**config.mk**
```make
export PLATFORM = ihp-sg13g2
export DESIGN_NAME = vertex_sequencer
export DESIGN_NICKNAME = d
export VERILOG_FILES = /design/src/rtl/vertex_sequencer.sv
export SDC_FILE = /design/constraint.sdc
export NUM_CORES = 1
export LEC_CHECK = 0
export ABC_AREA = 1
export BUFFER_PORTS_ARGS = -buffer_cell sg13g2_buf_2
export CORE_ASPECT_RATIO = 0.9
export CORE_MARGIN = 20
export CORE_UTILIZATION = 35
export DETAILED_ROUTE_END_ITERATION = 6
export REMOVE_ABC_BUFFERS = 1
export SLEW_MARGIN = 0
export SYNTH_ARGS = -nofsm -noshare
export SYNTH_HDL_FRONTEND = slang
export SYNTH_SLANG_ARGS = --single-unit
```
**constraint.sdc**
```tcl
create_clock -name clock -period 4.28 [get_ports clock]
set_input_delay 0.428 -clock clock [delete_from_list [all_inputs] [get_ports clock]]
set_output_delay 0.428 -clock clock [all_outputs]
set_load 0.05 [all_outputs]
```
**src/rtl/vertex_sequencer.sv**
```systemverilog
// vertex_sequencer: drives the transform engine one vertex at a time and
// streams each triangle's three edges to the line rasterizer.
// Ports: clock, reset (sync, active-high); frame_start, pose_changed in;
// vert_addr/vert_data vertex memory read; xf_* engine start/done and results;
// line_valid/line_ready with line_x0/y0/x1/y1 edges; busy, frame_done status.
// Optional macro BACKFACE_CULL_EN: drop triangles whose signed area is <= 0.
module vertex_sequencer #(
    parameter int NUM_VERTS = 36,
    parameter int ADDR_W    = 6
) (
    input  logic              clock,
    input  logic              reset,
    input  logic              frame_start,
    input  logic              pose_changed,
    output logic [ADDR_W-1:0] vert_addr,
    input  logic [95:0]       vert_data,
    output logic              xf_start,
    output logic              xf_update_mvp,
    output logic [31:0]       xf_x,
    output logic [31:0]       xf_y,
    output logic [31:0]       xf_z,
    input  logic              xf_done,
    input  logic [31:0]       xf_ox,
    input  logic [31:0]       xf_oy,
    input  logic [31:0]       xf_oz,
    output logic              line_valid,
    input  logic              line_ready,
    output logic [31:0]       line_x0,
    output logic [31:0]       line_y0,
    output logic [31:0]       line_x1,
    output logic [31:0]       line_y1,
    output logic              busy,
    output logic              frame_done
);
    localparam int IW = ADDR_W + 1;
    localparam int TRI_VERTS = 3 * (NUM_VERTS / 3);
    localparam logic [IW-1:0] LAST_IDX = IW'(TRI_VERTS);

    typedef enum logic [3:0] {
        S_IDLE, S_MVP_START, S_MVP_GUARD, S_MVP_WAIT,
        S_FETCH, S_FETCH_WAIT, S_XF_START, S_XF_GUARD,
        S_XF_WAIT, S_CAPTURE, S_CULL, S_EMIT0,
        S_EMIT1, S_EMIT2, S_DONE
    } state_t;

    state_t             state_q, state_d, after_tri;
    logic [IW-1:0]      index_q, index_d;
    logic [1:0]         slot_q, slot_d;
    logic               mvp_dirty_q, mvp_dirty_d;
    logic [ADDR_W-1:0]  vert_addr_q, vert_addr_d;
    logic [31:0]        xf_x_q, xf_x_d, xf_y_q, xf_y_d, xf_z_q, xf_z_d;
    logic [2:0][31:0]   px_q, px_d, py_q, py_d;
    logic               line_valid_q, line_valid_d;
    logic [31:0]        lx0_q, lx0_d, ly0_q, ly0_d;
    logic [31:0]        lx1_q, lx1_d, ly1_q, ly1_d;
    logic               unused_oz;

    assign unused_oz = ^xf_oz;

`ifdef BACKFACE_CULL_EN
    logic signed [63:0] ax1, ay1, ax2, ay2, area;

    function automatic logic signed [63:0] sx(input logic [31:0] v);
        return {{32{v[31]}}, v};
    endfunction

    always_comb begin
        ax1  = sx(px_q[1]) - sx(px_q[0]);
        ay1  = sx(py_q[1]) - sx(py_q[0]);
        ax2  = sx(px_q[2]) - sx(px_q[0]);
        ay2  = sx(py_q[2]) - sx(py_q[0]);
        area = ax1 * ay2 - ax2 * ay1;
    end
`endif

    always_comb begin
        state_d     = state_q;
        index_d     = index_q;
        slot_d      = slot_q;
        mvp_dirty_d = mvp_dirty_q | pose_changed;
        vert_addr_d = vert_addr_q;
        xf_x_d      = xf_x_q;
        xf_y_d      = xf_y_q;
        xf_z_d      = xf_z_q;
        px_d        = px_q;
        py_d        = py_q;
        lx0_d       = lx0_q;
        ly0_d       = ly0_q;
        lx1_d       = lx1_q;
        ly1_d       = ly1_q;
        after_tri   = (index_q == LAST_IDX) ? S_DONE : S_FETCH;
        unique case (state_q)
            S_IDLE: begin
                if (frame_start) begin
                    index_d = '0;
                    slot_d  = '0;
                    if (mvp_dirty_q)         state_d = S_MVP_START;
                    else if (TRI_VERTS == 0) state_d = S_DONE;
                    else                     state_d = S_FETCH;
                end
            end
            // Starts wait for an idle engine so xf_start never hits a busy one.
            S_MVP_START: begin
                if (xf_done) begin
                    state_d     = S_MVP_GUARD;
                    mvp_dirty_d = pose_changed;
                end
            end
            S_MVP_GUARD: state_d = S_MVP_WAIT;
            S_MVP_WAIT: begin
                if (xf_done) state_d = (TRI_VERTS == 0) ? S_DONE : S_FETCH;
            end
            S_FETCH: state_d = S_FETCH_WAIT;
            S_FETCH_WAIT: begin
                xf_x_d  = vert_data[95:64];
                xf_y_d  = vert_data[63:32];
                xf_z_d  = vert_data[31:0];
                state_d = S_XF_START;
            end
            S_XF_START: if (xf_done) state_d = S_XF_GUARD;
            S_XF_GUARD: state_d = S_XF_WAIT;
            S_XF_WAIT:  if (xf_done) state_d = S_CAPTURE;
            S_CAPTURE: begin
                px_d[slot_q] = xf_ox;
                py_d[slot_q] = xf_oy;
                index_d      = index_q + 1'b1;
                if (slot_q == 2'd2) begin
                    slot_d = '0;
`ifdef BACKFACE_CULL_EN
                    state_d = S_CULL;
`else
                    state_d = S_EMIT0;
`endif
                end else begin
                    slot_d  = slot_q + 2'd1;
                    state_d = S_FETCH;
                end
            end
`ifdef BACKFACE_CULL_EN
            S_CULL: state_d = (area > 0) ? S_EMIT0 : after_tri;
`endif
            S_EMIT0: if (line_ready) state_d = S_EMIT1;
            S_EMIT1: if (line_ready) state_d = S_EMIT2;
            S_EMIT2: if (line_ready) state_d = after_tri;
            S_DONE:  state_d = S_IDLE;
            default: state_d = S_IDLE;
        endcase

        if (state_d == S_FETCH) vert_addr_d = index_d[ADDR_W-1:0];

        // Endpoints load on entry to each emit state and hold while stalled.
        line_valid_d = 1'b0;
        case (state_d)
            S_EMIT0: begin
                line_valid_d = 1'b1;
                lx0_d = px_q[0]; ly0_d = py_q[0];
                lx1_d = px_q[1]; ly1_d = py_q[1];
            end
            S_EMIT1: begin
                line_valid_d = 1'b1;
                lx0_d = px_q[1]; ly0_d = py_q[1];
                lx1_d = px_q[2]; ly1_d = py_q[2];
            end
            S_EMIT2: begin
                line_valid_d = 1'b1;
                lx0_d = px_q[2]; ly0_d = py_q[2];
                lx1_d = px_q[0]; ly1_d = py_q[0];
            end
            default: ;
        endcase
    end

    always_ff @(posedge clock) begin
        if (reset) begin
            state_q      <= S_IDLE;
            index_q      <= '0;
            slot_q       <= '0;
            mvp_dirty_q  <= 1'b1;
            vert_addr_q  <= '0;
            xf_x_q       <= '0;
            xf_y_q       <= '0;
            xf_z_q       <= '0;
            px_q         <= '0;
            py_q         <= '0;
            line_valid_q <= 1'b0;
            lx0_q        <= '0;
            ly0_q        <= '0;
            lx1_q        <= '0;
            ly1_q        <= '0;
        end else begin
            state_q      <= state_d;
            index_q      <= index_d;
            slot_q       <= slot_d;
            mvp_dirty_q  <= mvp_dirty_d;
            vert_addr_q  <= vert_addr_d;
            xf_x_q       <= xf_x_d;
            xf_y_q       <= xf_y_d;
            xf_z_q       <= xf_z_d;
            px_q         <= px_d;
            py_q         <= py_d;
            line_valid_q <= line_valid_d;
            lx0_q        <= lx0_d;
            ly0_q        <= ly0_d;
            lx1_q        <= lx1_d;
            ly1_q        <= ly1_d;
        end
    end

    assign xf_update_mvp = (state_q == S_MVP_START);
    assign xf_start      = xf_done &&
                           (state_q == S_MVP_START || state_q == S_XF_START);
    assign busy          = (state_q != S_IDLE) && (state_q != S_DONE);
    assign frame_done    = (state_q == S_DONE);
    assign vert_addr     = vert_addr_q;
    assign xf_x          = xf_x_q;
    assign xf_y          = xf_y_q;
    assign xf_z          = xf_z_q;
    assign line_valid    = line_valid_q;
    assign line_x0       = lx0_q;
    assign line_y0       = ly0_q;
    assign line_x1       = lx1_q;
    assign line_y1       = ly1_q;
endmodule
```
After elaboration in Yosys (flattened, before gate mapping)
Index checks and enable logic that the tools add are counted.

Output and inout bits: 235. Register bits: 437. Bits of input ports: 198. Word-level logic and storage cells: 84.

Eq/ne operators: 21. Magnitude comparators: 2. Muxes and demuxes: 28. Bitwise logic cells: 1. $add $sub $neg: 2. Reductions and logical operators: 10.

Operators by type and width (number): $pmux W32 S3 (4); $bwmux W96 (2); $demux W32 S2 (1); $pmux W4 S13 (1); $mux W4 (10); $eq A4 B4 Y1 const B (9); $mux W32 (1); $eq A4 B3 Y1 const B (5); $pmux W7 S2 (1); $eq A4 B2 Y1 const B (2); $add A7 B1 Y7 const B (1); $eq A7 B6 Y1 const B (1); $mux W7 (1); $eq A4 B1 Y1 const B (1); $logic_not A4 Y1 (1); $mux W2 (2); $ne A4 B4 Y1 const B (1); $pmux W2 S2 (1); $reduce_bool A4 Y1 (1); $logic_and A1 B1 Y1 (3); $lt A2 B3 Y1 const B (1); $mux W1 (3); $mux W3 (1); $reduce_bool A3 Y1 (1); other kinds (9) (9).

Longest topological paths before layout
Gate-level depths: netlist of run 1.

Word-level depth: 7. Depth in mapped cells: 19. Depth with buffers taken out: 13.

Least setup slack after synthesis of run 1
Ideal clock, no wire load.

Path type: register -> output. From: reg state_q[2]. To: out busy. Data arrival time: 1.279 ns. Cell stages (with the launch flop): 5. Required time: 3.852 ns. Path buffers: 1. Slack: 2.573 ns. Path through: dfrbpq_1 buf_8 nand2_1 nor3_1 nor2_1.

Longest elaborated chain between the ends: 2. Elaborated cells between the ends (all ways): 3. Those cells by class: eq/ne: 1; reduce/logical: 2.

Ends and longest elaborated chain: start: declaration (RTL line 46) `state_t state_q, state_d, after_tri;`; start signal: assignment (RTL line 191) `state_q <= state_d;`; $ne A4 B4 Y1 or $reduce_bool A4 Y1 (tied branches) (RTL line 212) `assign busy = (state_q != S_IDLE) && (state_q != S_DONE);`; $logic_and A1 B1 Y1 (*) (RTL line 212); end: declaration (RTL line 32) `output logic busy,`.

Mark *: on every way between the ends. The rest lies on a longest branch, timed or not.

Final worst setup path of run 1
From: reg state_q[1]. To: reg ly0_q[28], in the netlist line_y0[28].

Longest elaborated chain between the ends: 4. Elaborated cells between the ends (all ways): 27. Those cells by class: eq/ne: 15; mux: 10; reduce/logical: 2.

Ends and longest elaborated chain: $eq A4 B4 Y1 (tied with other cells) (RTL line 92) `unique case (state_q)`; $pmux W4 S13 (*) (RTL line 92); $eq A4 B4 Y1 (RTL line 153) `case (state_d)`; $pmux W32 S3 or $reduce_bool A3 Y1 (tied branches); end signal: assignment (RTL line 203) `ly0_q <= ly0_d;`; end: declaration (RTL line 54) `logic [31:0] lx0_q, lx0_d, ly0_q, ly0_d;`.

Marks and branches as above. A chain may end at the register's enable or synchronous reset.

==> results of run 1 <==
[routing by layer]
metal   GRT usage  up-vias  wire [um]
Metal5          0        -         11
Metal1          -     9876          -
Metal3     0.1462      201      43590
Metal2     0.1757     7812      42570
Metal4  0.0008146        4       1302
[stage by stage]
| stage | hold slack (ns) | total power (W) |
|---|---|---|
| global route | 0.2433 | 0.009723 |
| global placement | 0.2760 | 0.006072 |
| CTS | 0.2276 | 0.009524 |
| detailed placement | 0.2786 | 0.006078 |
| floorplan | 0.2609 | 0.006027 |
| finish | 0.2850 | 0.009485 |
[worst min-delay path, stage by stage (launching register included)]
cell	delay, ns
dfrbpq_1	0.17
inv_1	0.03
a21oi_1	0.05
[logic make-up (layout without fill, tap and decap cells)]
group	Yosys count	in the layout	share of synthesized area
flops	437	437	0.5538
simple gates	520	520	0.1062
other cells	1	437	0.0001877
compound gates	975	975	0.2328
buf+inv	520	1056	0.1066
xor+xnor	1	1	0.0003755
[registers in the layout, summed over array words and instances (netlist names)]
signal       count
mvp_dirty_q      1
line_y1         32
line_x1         32
slot_q           2
vert_addr        6
line_x0         32
px_q            96
index_q          7
line_valid       1
py_q            96
xf_x            32
state_q          4
xf_z            32
line_y0         32
xf_y            32
[layout by cell type, fill, tap and decap left out, drive strengths merged]
cell	synthesis	final
nand3b	10	10
buf	202	738
nand2b	1	1
nor2	276	276
nor2b	11	11
dfrbpq	437	437
a21oi	432	432
o21ai	539	539
a22oi	4	4
xnor2	1	1
nand4	9	9
and2	4	4
nand2	194	194
tiehi	1	437
nand3	11	11
inv	318	318
nor3	4	4
[final cells by class]
type / instances / area [um^2]
flip-flops and latches: 437 / 21410
inverters: 318 / 1755
tie cells: 437 / 3172
clock buffers: 66 / 2972
multi-input cells: 1496 / 13120
fillers: 6684 / 60420
repair buffers: 672 / 5616
[where the power goes]
part           total, W  internal, W  switching [W]
sequential      0.00561      0.00559      0.0000190
combinational  0.000430     0.000120       0.000309
clock           0.00344      0.00222        0.00122
total           0.00948      0.00794        0.00154
[worst min path at each step]
stage                       startpoint                      end  slack (ns)  cells past startpoint
2_1_floorplan  index_q[6]$_SDFFE_PP0P_  index_q[6]$_SDFFE_PP0P_        0.26                      1
3_3_place_gp      xf_z[0]$_SDFFE_PP0P_     xf_z[0]$_SDFFE_PP0P_        0.28                      2
3_5_place_dp     xf_z[12]$_SDFFE_PP0P_    xf_z[12]$_SDFFE_PP0P_        0.28                      2
4_1_cts                   pose_changed   mvp_dirty_q$_SDFF_PP1_        0.23                      3
5_1_grt                   pose_changed   mvp_dirty_q$_SDFF_PP1_        0.24                      3
6_report         xf_x[16]$_SDFFE_PP0P_    xf_x[16]$_SDFFE_PP0P_        0.28                      2
==> summary.txt, run 1 <==
Timing
  – Slew Limit Fails: 0
  – Setup TNS: 0 ns
  – Highest clock rate: 307.5 MHz
  – Max-slew headroom: 0.7261
  – Pins over their fanout limit: 0
  – Clock Skew: 0.009305 ns
  – Minimum clock period: 3.252 ns
  – Final setup viols: 0
  – Tcrit/Tclk final: 0.7597
  – Setup ws final: 1.028 ns
  – Final Hold Fails: 0
  – RSZ-0062 raised after global routing: false
  – Worst-Margin Slew: 0.6868 ns

GRT
  – Vias in the first global route: 18520
  – Largest net degree at the start of global routing: 9
  – GRT overflow: 0
  – First-pass GRT wire length: 131.2 mm
  – Global Route Usage Sum: 0.08009
  – Initial antenna violation count: 0

Placement
  – Worst slack, placed: 0.9903 ns
  – Post-DP Area: 45070 um^2
  – RePlAce Congestion: 0.6015
  – Port Buf Inserts: 400
  – Placed Cells: 3360
  – DPL Wire Length: 70.47 mm

Worst setup path
  – Worst r2r dst: line_y0[28]$_SDFFE_PP0P_
  – Worst Setup EP: line_y0[28]$_SDFFE_PP0P_
  – Critical Path RT: 4.45 ns
  – Crit path max fanout: 8
  – Stages on the worst setup path: 13
  – Reg2Reg Depth: 13
  – Top delay family on crit path: simple AND/OR/NAND/NOR gates
  – Startpoint Class: register
  – Critical Path AT: 3.42 ns
  – Crit path top cell by count: buf_1
  – Worst path slowest cell: nand3_1
  – CP max stage delay: 0.46 ns
  – Crit path capture type: register
  – R2r setup slk: 1.03 ns
  – Crit-path cells: nor2_2, nand3_1, nand2_2, nor2_2, nor2b_2, nand3_1, nand2_2, buf_1, buf_1, buf_1, buf_1, o21ai_1, nor2_1
  – Critical path class: register to register
  – Reg2reg start: state_q[1]$_SDFF_PP0_
  – Critical Path Source: state_q[1]$_SDFF_PP0_
  – Worst path bufs/invs: 4

Finish
  – Finished Layout Cells: 3426
  – Nets: 3624
  – Fin util: 0.4429
  – Antenna Cells: 0
  – Post-route cell area: 48040 um^2
  – Fraction of layout cells with a size suffix above 1: 0.1623
  – Area growth syn-to-layout: 24.27%

Clock network
  – CTS Hold Bufs: 0
  – Htree depth: 3
  – CTS buffer count: 64
  – CTS Sinks: 437
  – Cts repair resizes: 0
  – Clk buf depth: 3
  – Clock slew at reported path FFs: 0.03 ns
  – Worst skew pair latency: 0.29 ns
  – Setup bufs post-CTS: 0
  – CTS tree: built
  – CTS Root Cell: buf_16

Synthesis
  – Top-count cell post-synth: o21ai_1
  – Unique masters post-synth: 27
  – Synth Register Bits: 437
  – Post-synth top area share: 0.5538
  – Synthesized cell area: 38660 um^2
  – Post-Syn Area per Cell: 15.75 um^2
  – Area leader, netlist: dfrbpq_1
  – Synth Warn #: 1
  – Part of the Yosys area used for sequential elements: 0.5538
  – Synth top cells by count: 539 x o21ai_1, 437 x dfrbpq_1, 405 x a21oi_1, 311 x inv_1, 229 x nor2_1
  – Ranking of synthesized cells by area: dfrbpq_1 55%, o21ai_1 13%, a21oi_1 9.5%
  – Main synth FF type: dfrbpq_1
  – Post-synthesis instance total: 2454

Floorplan
  – Die footprint: 138700 um^2
  – Row count: 82
  – DIE WIDTH: 390.3 um
  – Core area: 108500 um^2
  – Initial core utilization: 0.3564
  – Die Ht: 355.3 um
  – # Taps: 0
  – Io pins: 433

Route
  – First-pass detailed-route iteration total: 4
  – Drt via density: 5.223
  – Total routed wirelength: 87.47 mm
  – Post-DR wirelength/cell: 25.53 um
  – DRC: 0
  – Via count: 17890
  – Post-DRT Antenna Nets: 0
  – DR iter-0 viols: 664

Min path
  – Hold/Removal Path Class: register to register

Pwr
  – Peak supply drop: 5.400 mV
  – Leak Pwr: 3993 nW
  – PwrDens: 197.4 nW/um^2

Job
  – Max_cap viols: 0

Run status
  – Status: completed
(Power assumes the default switching activity.)
==> run 2, diff against run 1 <==
Settings changed: ABC_AREA 1 to 0.
Clock period 4.28 ns to 3.02 ns, I/O delays scaled along.
==> run 2 against run 1 <==
Hold slack worse by 0.10 ns. Clock power rose by 42%. First-iteration DRC count rose by 100%. Combinational power rose to 8.8 times the previous value. Sequential cell count unchanged. Worst setup slack worse by 0.50 ns. Largest power group unchanged. Die area up 14%. Critical path type unchanged. Synthesized cell count is 21% higher.
==> summary.txt, run 2 <==
GRT
  – Initial antenna violation count: 0 (unchanged)
  – First-pass GRT wire length: 174.5 mm (+33%)
  – Global Route Usage Sum: 0.09431 (+0.01421)
  – Vias in the first global route: 24200 (+31%)
  – GRT overflow: 0 (unchanged)
  – Largest net degree at the start of global routing: 9 (unchanged)

Job
  – Max_cap viols: 0 (unchanged)

Synthesis
  – Post-synth top area share: 0.4799 (-0.07389)
  – Top-count cell post-synth: nand2_1
  – Synth top cells by count: 590 x nand2_1, 437 x dfrbpq_1, 435 x a21oi_1, 266 x o21ai_1, 260 x inv_1
  – Post-synthesis simple-gate area fraction: 0.1138 (+0.007548)
  – Largest family of logic cells by synthesized area: compound AO/OA/AOI/OAI gates
  – Post-synthesis compound-gate area fraction: 0.2974 (+0.06462)
  – Unique masters post-synth: 34 (+26%)
  – Synthesized cell area: 44610 um^2 (+15%)
  – Post-Syn Area per Cell: 15.04 um^2 (-4.5%)
  – Mux cell area share after synthesis: 0.0004067 (+0.0004067)
  – Area leader, netlist: dfrbpq_1
  – Synth Register Bits: 437 (unchanged)
  – Part of the Yosys area used for sequential elements: 0.4799 (-0.07389)
  – Synth Warn #: 1 (unchanged)
  – Ranking of synthesized cells by area: dfrbpq_1 48%, nand2_1 9.6%, a21oi_1 8.8%
  – Main synth FF type: dfrbpq_1
  – Post-synthesis xor/xnor area fraction: 0.001302 (+0.0009261)
  – Post-synthesis instance total: 2966 (+21%)

Worst setup path
  – Startpoint Class: register
  – CP max stage delay: 0.26 ns (-0.20 ns)
  – Top delay family on crit path: buffers and inverters
  – Critical path class: register to register
  – Worst path bufs/invs: 6 (+2)
  – Crit path top cell by count: buf_1
  – Crit-path cells: buf_1, and2_1, nand2_1, a21o_1, buf_1, buf_1, buf_1, buf_1, buf_1, a221oi_1, a22oi_1, a221oi_1
  – Worst path slowest cell: dfrbpq_1
  – Crit path max fanout: 8 (unchanged)
  – Critical Path RT: 3.16 ns (-1.29 ns)
  – Crit path capture type: register
  – Critical Path AT: 2.63 ns (-0.79 ns)

Finish
  – Most common cell after layout, fill and taps aside: nand2_1
  – Nets: 4206 (+16%)
  – Area growth syn-to-layout: 22.86%
  – Antenna Cells: 0 (unchanged)
  – Most frequent cells in the layout: 590 x nand2_1, 477 x buf_1, 437 x dfrbpq_1, 437 x tiehi, 435 x a21oi_1
  – Largest regs: px_q (96), py_q (96)
  – Fin util: 0.4385 (-0.004488)
  – Fraction of layout cells with a size suffix above 1: 0.1240 (-0.03829)

Pwr
  – Peak supply drop: 7.330 mV (+36%)
  – Leak Pwr: 4615 nW (+16%)
  – PwrDens: 312.6 nW/um^2 (+58%)

Route
  – First-pass detailed-route iteration total: 5 (+1)
  – Metal3 routed WL: 60.38 mm (+39%)
  – Drt via density: 5.918 (+13%)
  – Total routed wirelength: 117.8 mm (+35%)
  – DRT Metal2 WL: 54.09 mm (+27%)
  – DRC: 0 (unchanged)
  – Post-DRT Antenna Nets: 0 (unchanged)
  – Via count: 23720 (+33%)
  – DR iter-0 viols: 1349 (+100%)
  – Routed wl Metal4: 3.286 mm (+150%)
  – Max Used Layer: Metal5
  – Post-DR wirelength/cell: 29.39 um (+15%)

Floorplan
  – Initial core utilization: 0.3569 (+0.0004401)
  – Row count: 88 (+7.3%)
  – Die Ht: 378.7 um (+6.6%)
  – Core area: 125000 um^2 (+15%)
  – # Taps: 0 (unchanged)
  – Io pins: 433 (unchanged)
  – Die footprint: 157700 um^2 (+14%)
  – DIE WIDTH: 416.3 um (+6.7%)

Clock network
  – CTS buffer count: 64 (unchanged)
  – CTS tree: built
  – Clock slew at reported path FFs: 0.03 ns (about the same)
  – Htree depth: 3 (unchanged)
  – CTS Hold Bufs: 0 (unchanged)
  – Cts repair resizes: 0 (unchanged)
  – Setup bufs post-CTS: 0 (unchanged)
  – Worst skew pair latency: 0.30 ns (about the same)
  – Clk buf depth: 3 (unchanged)
  – CTS Sinks: 437 (unchanged)
  – CTS Root Cell: buf_16

Placement
  – Port Buf Inserts: 400 (unchanged)
  – Worst slack, placed: 0.5935 ns (-0.3969 ns)
  – RePlAce Congestion: 0.6335 (+5.3%)
  – DPL Wire Length: 95.84 mm (+36%)

Timing
  – Clock Skew: 0.009766 ns (+0.0004613 ns)
  – Setup ws final: 0.5306 ns (-0.4977 ns)
  – Highest clock rate: 401.7 MHz (+31%)
  – RSZ-0062 raised after global routing: false
  – Pins over their fanout limit: 0 (unchanged)
  – Tcrit/Tclk final: 0.8243 (+0.06456)
  – Minimum clock period: 2.489 ns (-0.7623 ns)
  – Max-slew headroom: 0.8524 (+0.1263)
  – Final setup viols: 0 (unchanged)
  – Worst-Margin Slew: 0.3702 ns (-0.3166 ns)
  – Slew Limit Fails: 0 (unchanged)
  – Final Hold Fails: 0 (unchanged)

Min path
  – Hold/Removal Path Class: input pin to register

Run status
  – Status: completed
## run 2: cell count changes in the layout (fill, tap and decap cells not counted), moves of 47 or more
cell / delta
a21o_1: +134
a221oi_1: +259
a22oi_1: +128
buf_1: +209
inv_1: -51
nand2_1: +400
nor2_1: -214
nor2_2: -47
o21ai_1: -273
## run 2: metrics by stage
step | TNS [ns] | cell area, um^2 | hold WS [ns] | total power, W | std cells
after CTS | 0 | 54810 | 0.1165 | 0.01713 | 4008
after global routing | 0 | 54810 | 0.1170 | 0.01777 | 4008
after global placement | 0 | 51840 | 0.2817 | 0.01219 | 3942
after detailed placement | 0 | 51840 | 0.2890 | 0.01222 | 3942
final | 0 | 54810 | 0.1820 | 0.01713 | 4008
after floorplan | -1001.10 | 44430 | 0.2821 | 0.01038 | 3039
## run 2: layer usage
metal   up-vias  track usage
Metal1    12400            -
Metal2    10750       0.2018
Metal3      561       0.1761
Metal4       10    0.0008469
Metal5        -            0
## run 2: logic make-up (layout without fill, tap and decap cells)
| family | Yosys count | after routing |
|---|---|---|
| and+or+nand+nor | 672 | 672 |
| other | 1 | 437 |
| buffers and inverters | 624 | 1230 |
| xor gates and xnor gates | 4 | 4 |
| AOI/OAI and AO/OA | 1227 | 1227 |
| muxes | 1 | 1 |
| DFF | 437 | 437 |
## run 2: report_power, final
group,switching (W),internal (W)
logic,0.00280,0.000966
clock network,0.00175,0.00315
registers,0.000138,0.00832
total,0.00469,0.0124
## run 2: cell type report
type	count	area (um^2)
Clock buffer	66	2972
Sequential cell	437	21410
Inverter	261	1422
Fill cell	7735	70200
Tie cell	437	3172
Multi-Input combinational cell	1904	18420
Timing Repair Buffer	903	7417
## run 2: worst reg2reg max path: stages, from the launching register on
cell	delay [ns]
dfrbpq_1	0.26
buf_1	0.20
and2_1	0.19
nand2_1	0.09
a21o_1	0.19
buf_1	0.20
buf_1	0.16
buf_1	0.21
buf_1	0.20
buf_1	0.18
a221oi_1	0.19
a22oi_1	0.10
a221oi_1	0.17
## run 2: path summary, 6_finish.rpt
kind / start / endpoint / slack [ns] / cells past startpoint
hold / removal: vert_data[25] / xf_z[25]$_SDFFE_PP0P_ / 0.18 / 3
setup / recovery: state_q[2]$_SDFF_PP0_ / line_y1[25]$_SDFFE_PP0P_ / 0.53 / 12
setup reg to reg: state_q[2]$_SDFF_PP0_ / line_y1[25]$_SDFFE_PP0P_ / 0.53 / 12
hold reg to reg: xf_y[27]$_SDFFE_PP0P_ / xf_y[27]$_SDFFE_PP0P_ / 0.30 / 2
==> run 3, diff against run 2 <==
Clock period 3.02 ns to 2.5 ns, I/O delays scaled along.
==> run 3 against run 2 <==
Sequential share of layout area fell by 0.22 points. Total power rose by 22%. Global-route usage rose by 0.16 points. Sequential power rose by 21%. Register-to-register slack got worse by 0.28 ns. First-iteration DRC count rose by 1.3%. Clock skew fell by 0.0020 ns. Core utilization rose by 0.25 points. Cell count rose by 0.27%. Worst setup slack got worse by 0.28 ns. Highest routed layer unchanged.
==> summary.txt, run 3 (synthesis gave the netlist of run 2 again) <==
Timing
  – RSZ-0062 raised after global routing: false
  – Worst-Margin Slew: 0.3944 ns (+0.02420 ns)
  – Highest clock rate: 445.0 MHz (+11%)
  – Final Hold Fails: 0 (unchanged)
  – Max-slew headroom: 0.8427 (-0.009653)
  – Clock Skew: 0.007727 ns (-0.002039 ns)
  – Hold slack: 0.1250 ns (-0.05696 ns)
  – Setup TNS: 0 ns (unchanged)
  – Final setup viols: 0 (unchanged)
  – Slew Limit Fails: 0 (unchanged)
  – Pins over their fanout limit: 0 (unchanged)
  – Tcrit/Tclk final: 0.8989 (+0.07463)
  – Minimum clock period: 2.247 ns (-0.2421 ns)

Floorplan
  – DIE WIDTH: 416.3 um (unchanged)
  – Initial core utilization: 0.3569 (unchanged)
  – Row count: 88 (unchanged)
  – Die Ht: 378.7 um (unchanged)
  – # Taps: 0 (unchanged)
  – Io pins: 433 (unchanged)
  – Die footprint: 157700 um^2 (unchanged)
  – Core area: 125000 um^2 (unchanged)

Finish
  – Finished Layout Cells: 4019 (+0.27%)
  – Antenna Cells: 0 (unchanged)
  – Fill cell count: 7761 (+0.34%)
  – Nets: 4217 (+0.26%)
  – Largest regs: px_q (96), py_q (96)
  – Fin util: 0.4409 (+0.002481)
  – Most common cell after layout, fill and taps aside: nand2_1
  – Area of the multi-input gates: 18420 um^2 (unchanged)
  – Area growth syn-to-layout: 23.56%
  – Sequential standard cell area: 21410 um^2 (unchanged)
  – Fraction of layout cells with a size suffix above 1: 0.1329 (+0.008867)
  – Most frequent cells in the layout: 590 x nand2_1, 451 x buf_1, 437 x dfrbpq_1, 437 x tiehi, 435 x a21oi_1

Run status
  – Status: completed

Route
  – DR iter-0 viols: 1367 (+1.3%)
  – Metal3 routed WL: 61.56 mm (+1.9%)
  – DRC: 0 (unchanged)
  – Post-DR wirelength/cell: 29.59 um (+0.69%)
  – DRT Metal2 WL: 53.57 mm (-0.97%)
  – Routed wl Metal4: 3.339 mm (+1.6%)
  – Total routed wirelength: 118.9 mm (+0.97%)
  – First-pass detailed-route iteration total: 5 (unchanged)
  – Post-DRT Antenna Nets: 0 (unchanged)
  – Drt via density: 5.921 (about the same)
  – Via count: 23800 (+0.33%)

Min path
  – Hold path cells: 3 (unchanged)
  – Hold/Removal Path Class: input pin to register

Worst setup path
  – Critical Path RT: 2.65 ns (-0.51 ns)
  – Crit path max fanout: 8 (unchanged)
  – Critical path class: register to register
  – Reg2Reg Depth: 11 (-1)
  – Worst r2r dst: line_x1[19]$_SDFFE_PP0P_
  – Worst path slowest cell: buf_1
  – Crit-path cells: buf_1, nor4_2, nand3b_1, and2_1, buf_1, buf_1, buf_1, buf_1, a221oi_1, a22oi_1, a221oi_1
  – Worst Setup EP: line_x1[19]$_SDFFE_PP0P_
  – Crit path top cell by count: buf_1
  – Critical Path AT: 2.40 ns (-0.23 ns)
  – Crit path capture type: register
  – CP max stage delay: 0.23 ns (-0.03 ns)
  – Reg2reg start: state_q[2]$_SDFF_PP0_
  – R2r setup slk: 0.25 ns (-0.28 ns)
  – Startpoint Class: register
  – Critical Path Source: state_q[2]$_SDFF_PP0_

GRT
  – Global Route Usage Sum: 0.09589 (+0.001582)
  – Largest net degree at the start of global routing: 9 (unchanged)
  – Vias in the first global route: 24690 (+2.0%)
  – First-pass GRT wire length: 176.7 mm (+1.3%)
  – Initial antenna violation count: 0 (unchanged)
  – GRT overflow: 0 (unchanged)

Placement
  – RePlAce Congestion: 0.6321 (-0.22%)
  – Port Buf Inserts: 400 (unchanged)
  – DPL Wire Length: 96.41 mm (+0.60%)
  – Placed Cells: 3953 (+0.28%)

Clock network
  – Clock slew at reported path FFs: 0.03 ns (about the same)
  – Worst skew pair latency: 0.30 ns (about the same)
  – Htree depth: 3 (unchanged)
  – CTS buffer count: 64 (unchanged)
  – CTS Root Cell: buf_16
  – Cts repair resizes: 0 (unchanged)
  – CTS Hold Bufs: 0 (unchanged)
  – CTS tree: built
  – Clk buf depth: 3 (unchanged)
  – Setup bufs post-CTS: 0 (unchanged)
  – CTS Sinks: 437 (unchanged)

Pwr
  – Peak supply drop: 12.96 mV (+77%)
  – PwrDens: 378.2 nW/um^2 (+21%)
  – Leak Pwr: 4594 nW (-0.46%)

Job
  – Max_cap viols: 0 (unchanged)
==> run 3: per-layer routing <==
layer | share of wire | vias to the layer above | global-route usage
Metal5 | 0.0040 | - | 0.001036
Metal4 | 0.028 | 12 | 0.001747
Metal3 | 0.52 | 543 | 0.1811
Metal2 | 0.45 | 10830 | 0.2005
Metal1 | - | 12410 | -
==> run 3: layout make-up <==
| class | count | area share |
|---|---|---|
| Clock buffer | 66 | 0.05391 |
| Inverter | 261 | 0.02580 |
| Multi-Input combinational cell | 1904 | 0.3342 |
| Sequential cell | 437 | 0.3884 |
| Tie cell | 437 | 0.05753 |
| Timing Repair Buffer | 914 | 0.1402 |
==> run 3: power breakdown <==
part,switching (W),internal (W)
Clock,0.00214,0.00381
Combinational,0.00340,0.00127
Sequential,0.000171,0.0101
==> run 3: worst min path at each step <==
stage,slack (ns),end,from
floorplan,0.28,px_q[64]$_SDFFE_PP0P_,px_q[64]$_SDFFE_PP0P_
global placement,0.28,vert_addr[1]$_SDFFE_PP0P_,vert_addr[1]$_SDFFE_PP0P_
detailed placement,0.28,vert_addr[1]$_SDFFE_PP0P_,vert_addr[1]$_SDFFE_PP0P_
CTS,0.06,xf_y[15]$_SDFFE_PP0P_,vert_data[47]
global route,0.06,xf_y[15]$_SDFFE_PP0P_,vert_data[47]
finish,0.13,xf_y[15]$_SDFFE_PP0P_,vert_data[47]
==> run 3: per-stage QoR <==
stage               worst slack, ns  instance area [um^2]  power [W]
global route                0.07164                 55130    0.02161
CTS                          0.2777                 55130    0.02086
floorplan                    -8.137                 44430    0.01244
finish                       0.2527                 55130    0.02085
detailed placement           0.2945                 52150    0.01491
global placement             0.3441                 52150    0.01485
==> run 3: worst max-delay path: cells and delay by family (launching register included) <==
| kind | cells | cell delay, ns |
|---|---|---|
| flip-flops | 1 | 0.22 |
| buffers and inverters | 5 | 0.90 |
| AO/OA/AOI/OAI | 3 | 0.44 |
| AND/OR/NAND/NOR | 3 | 0.53 |
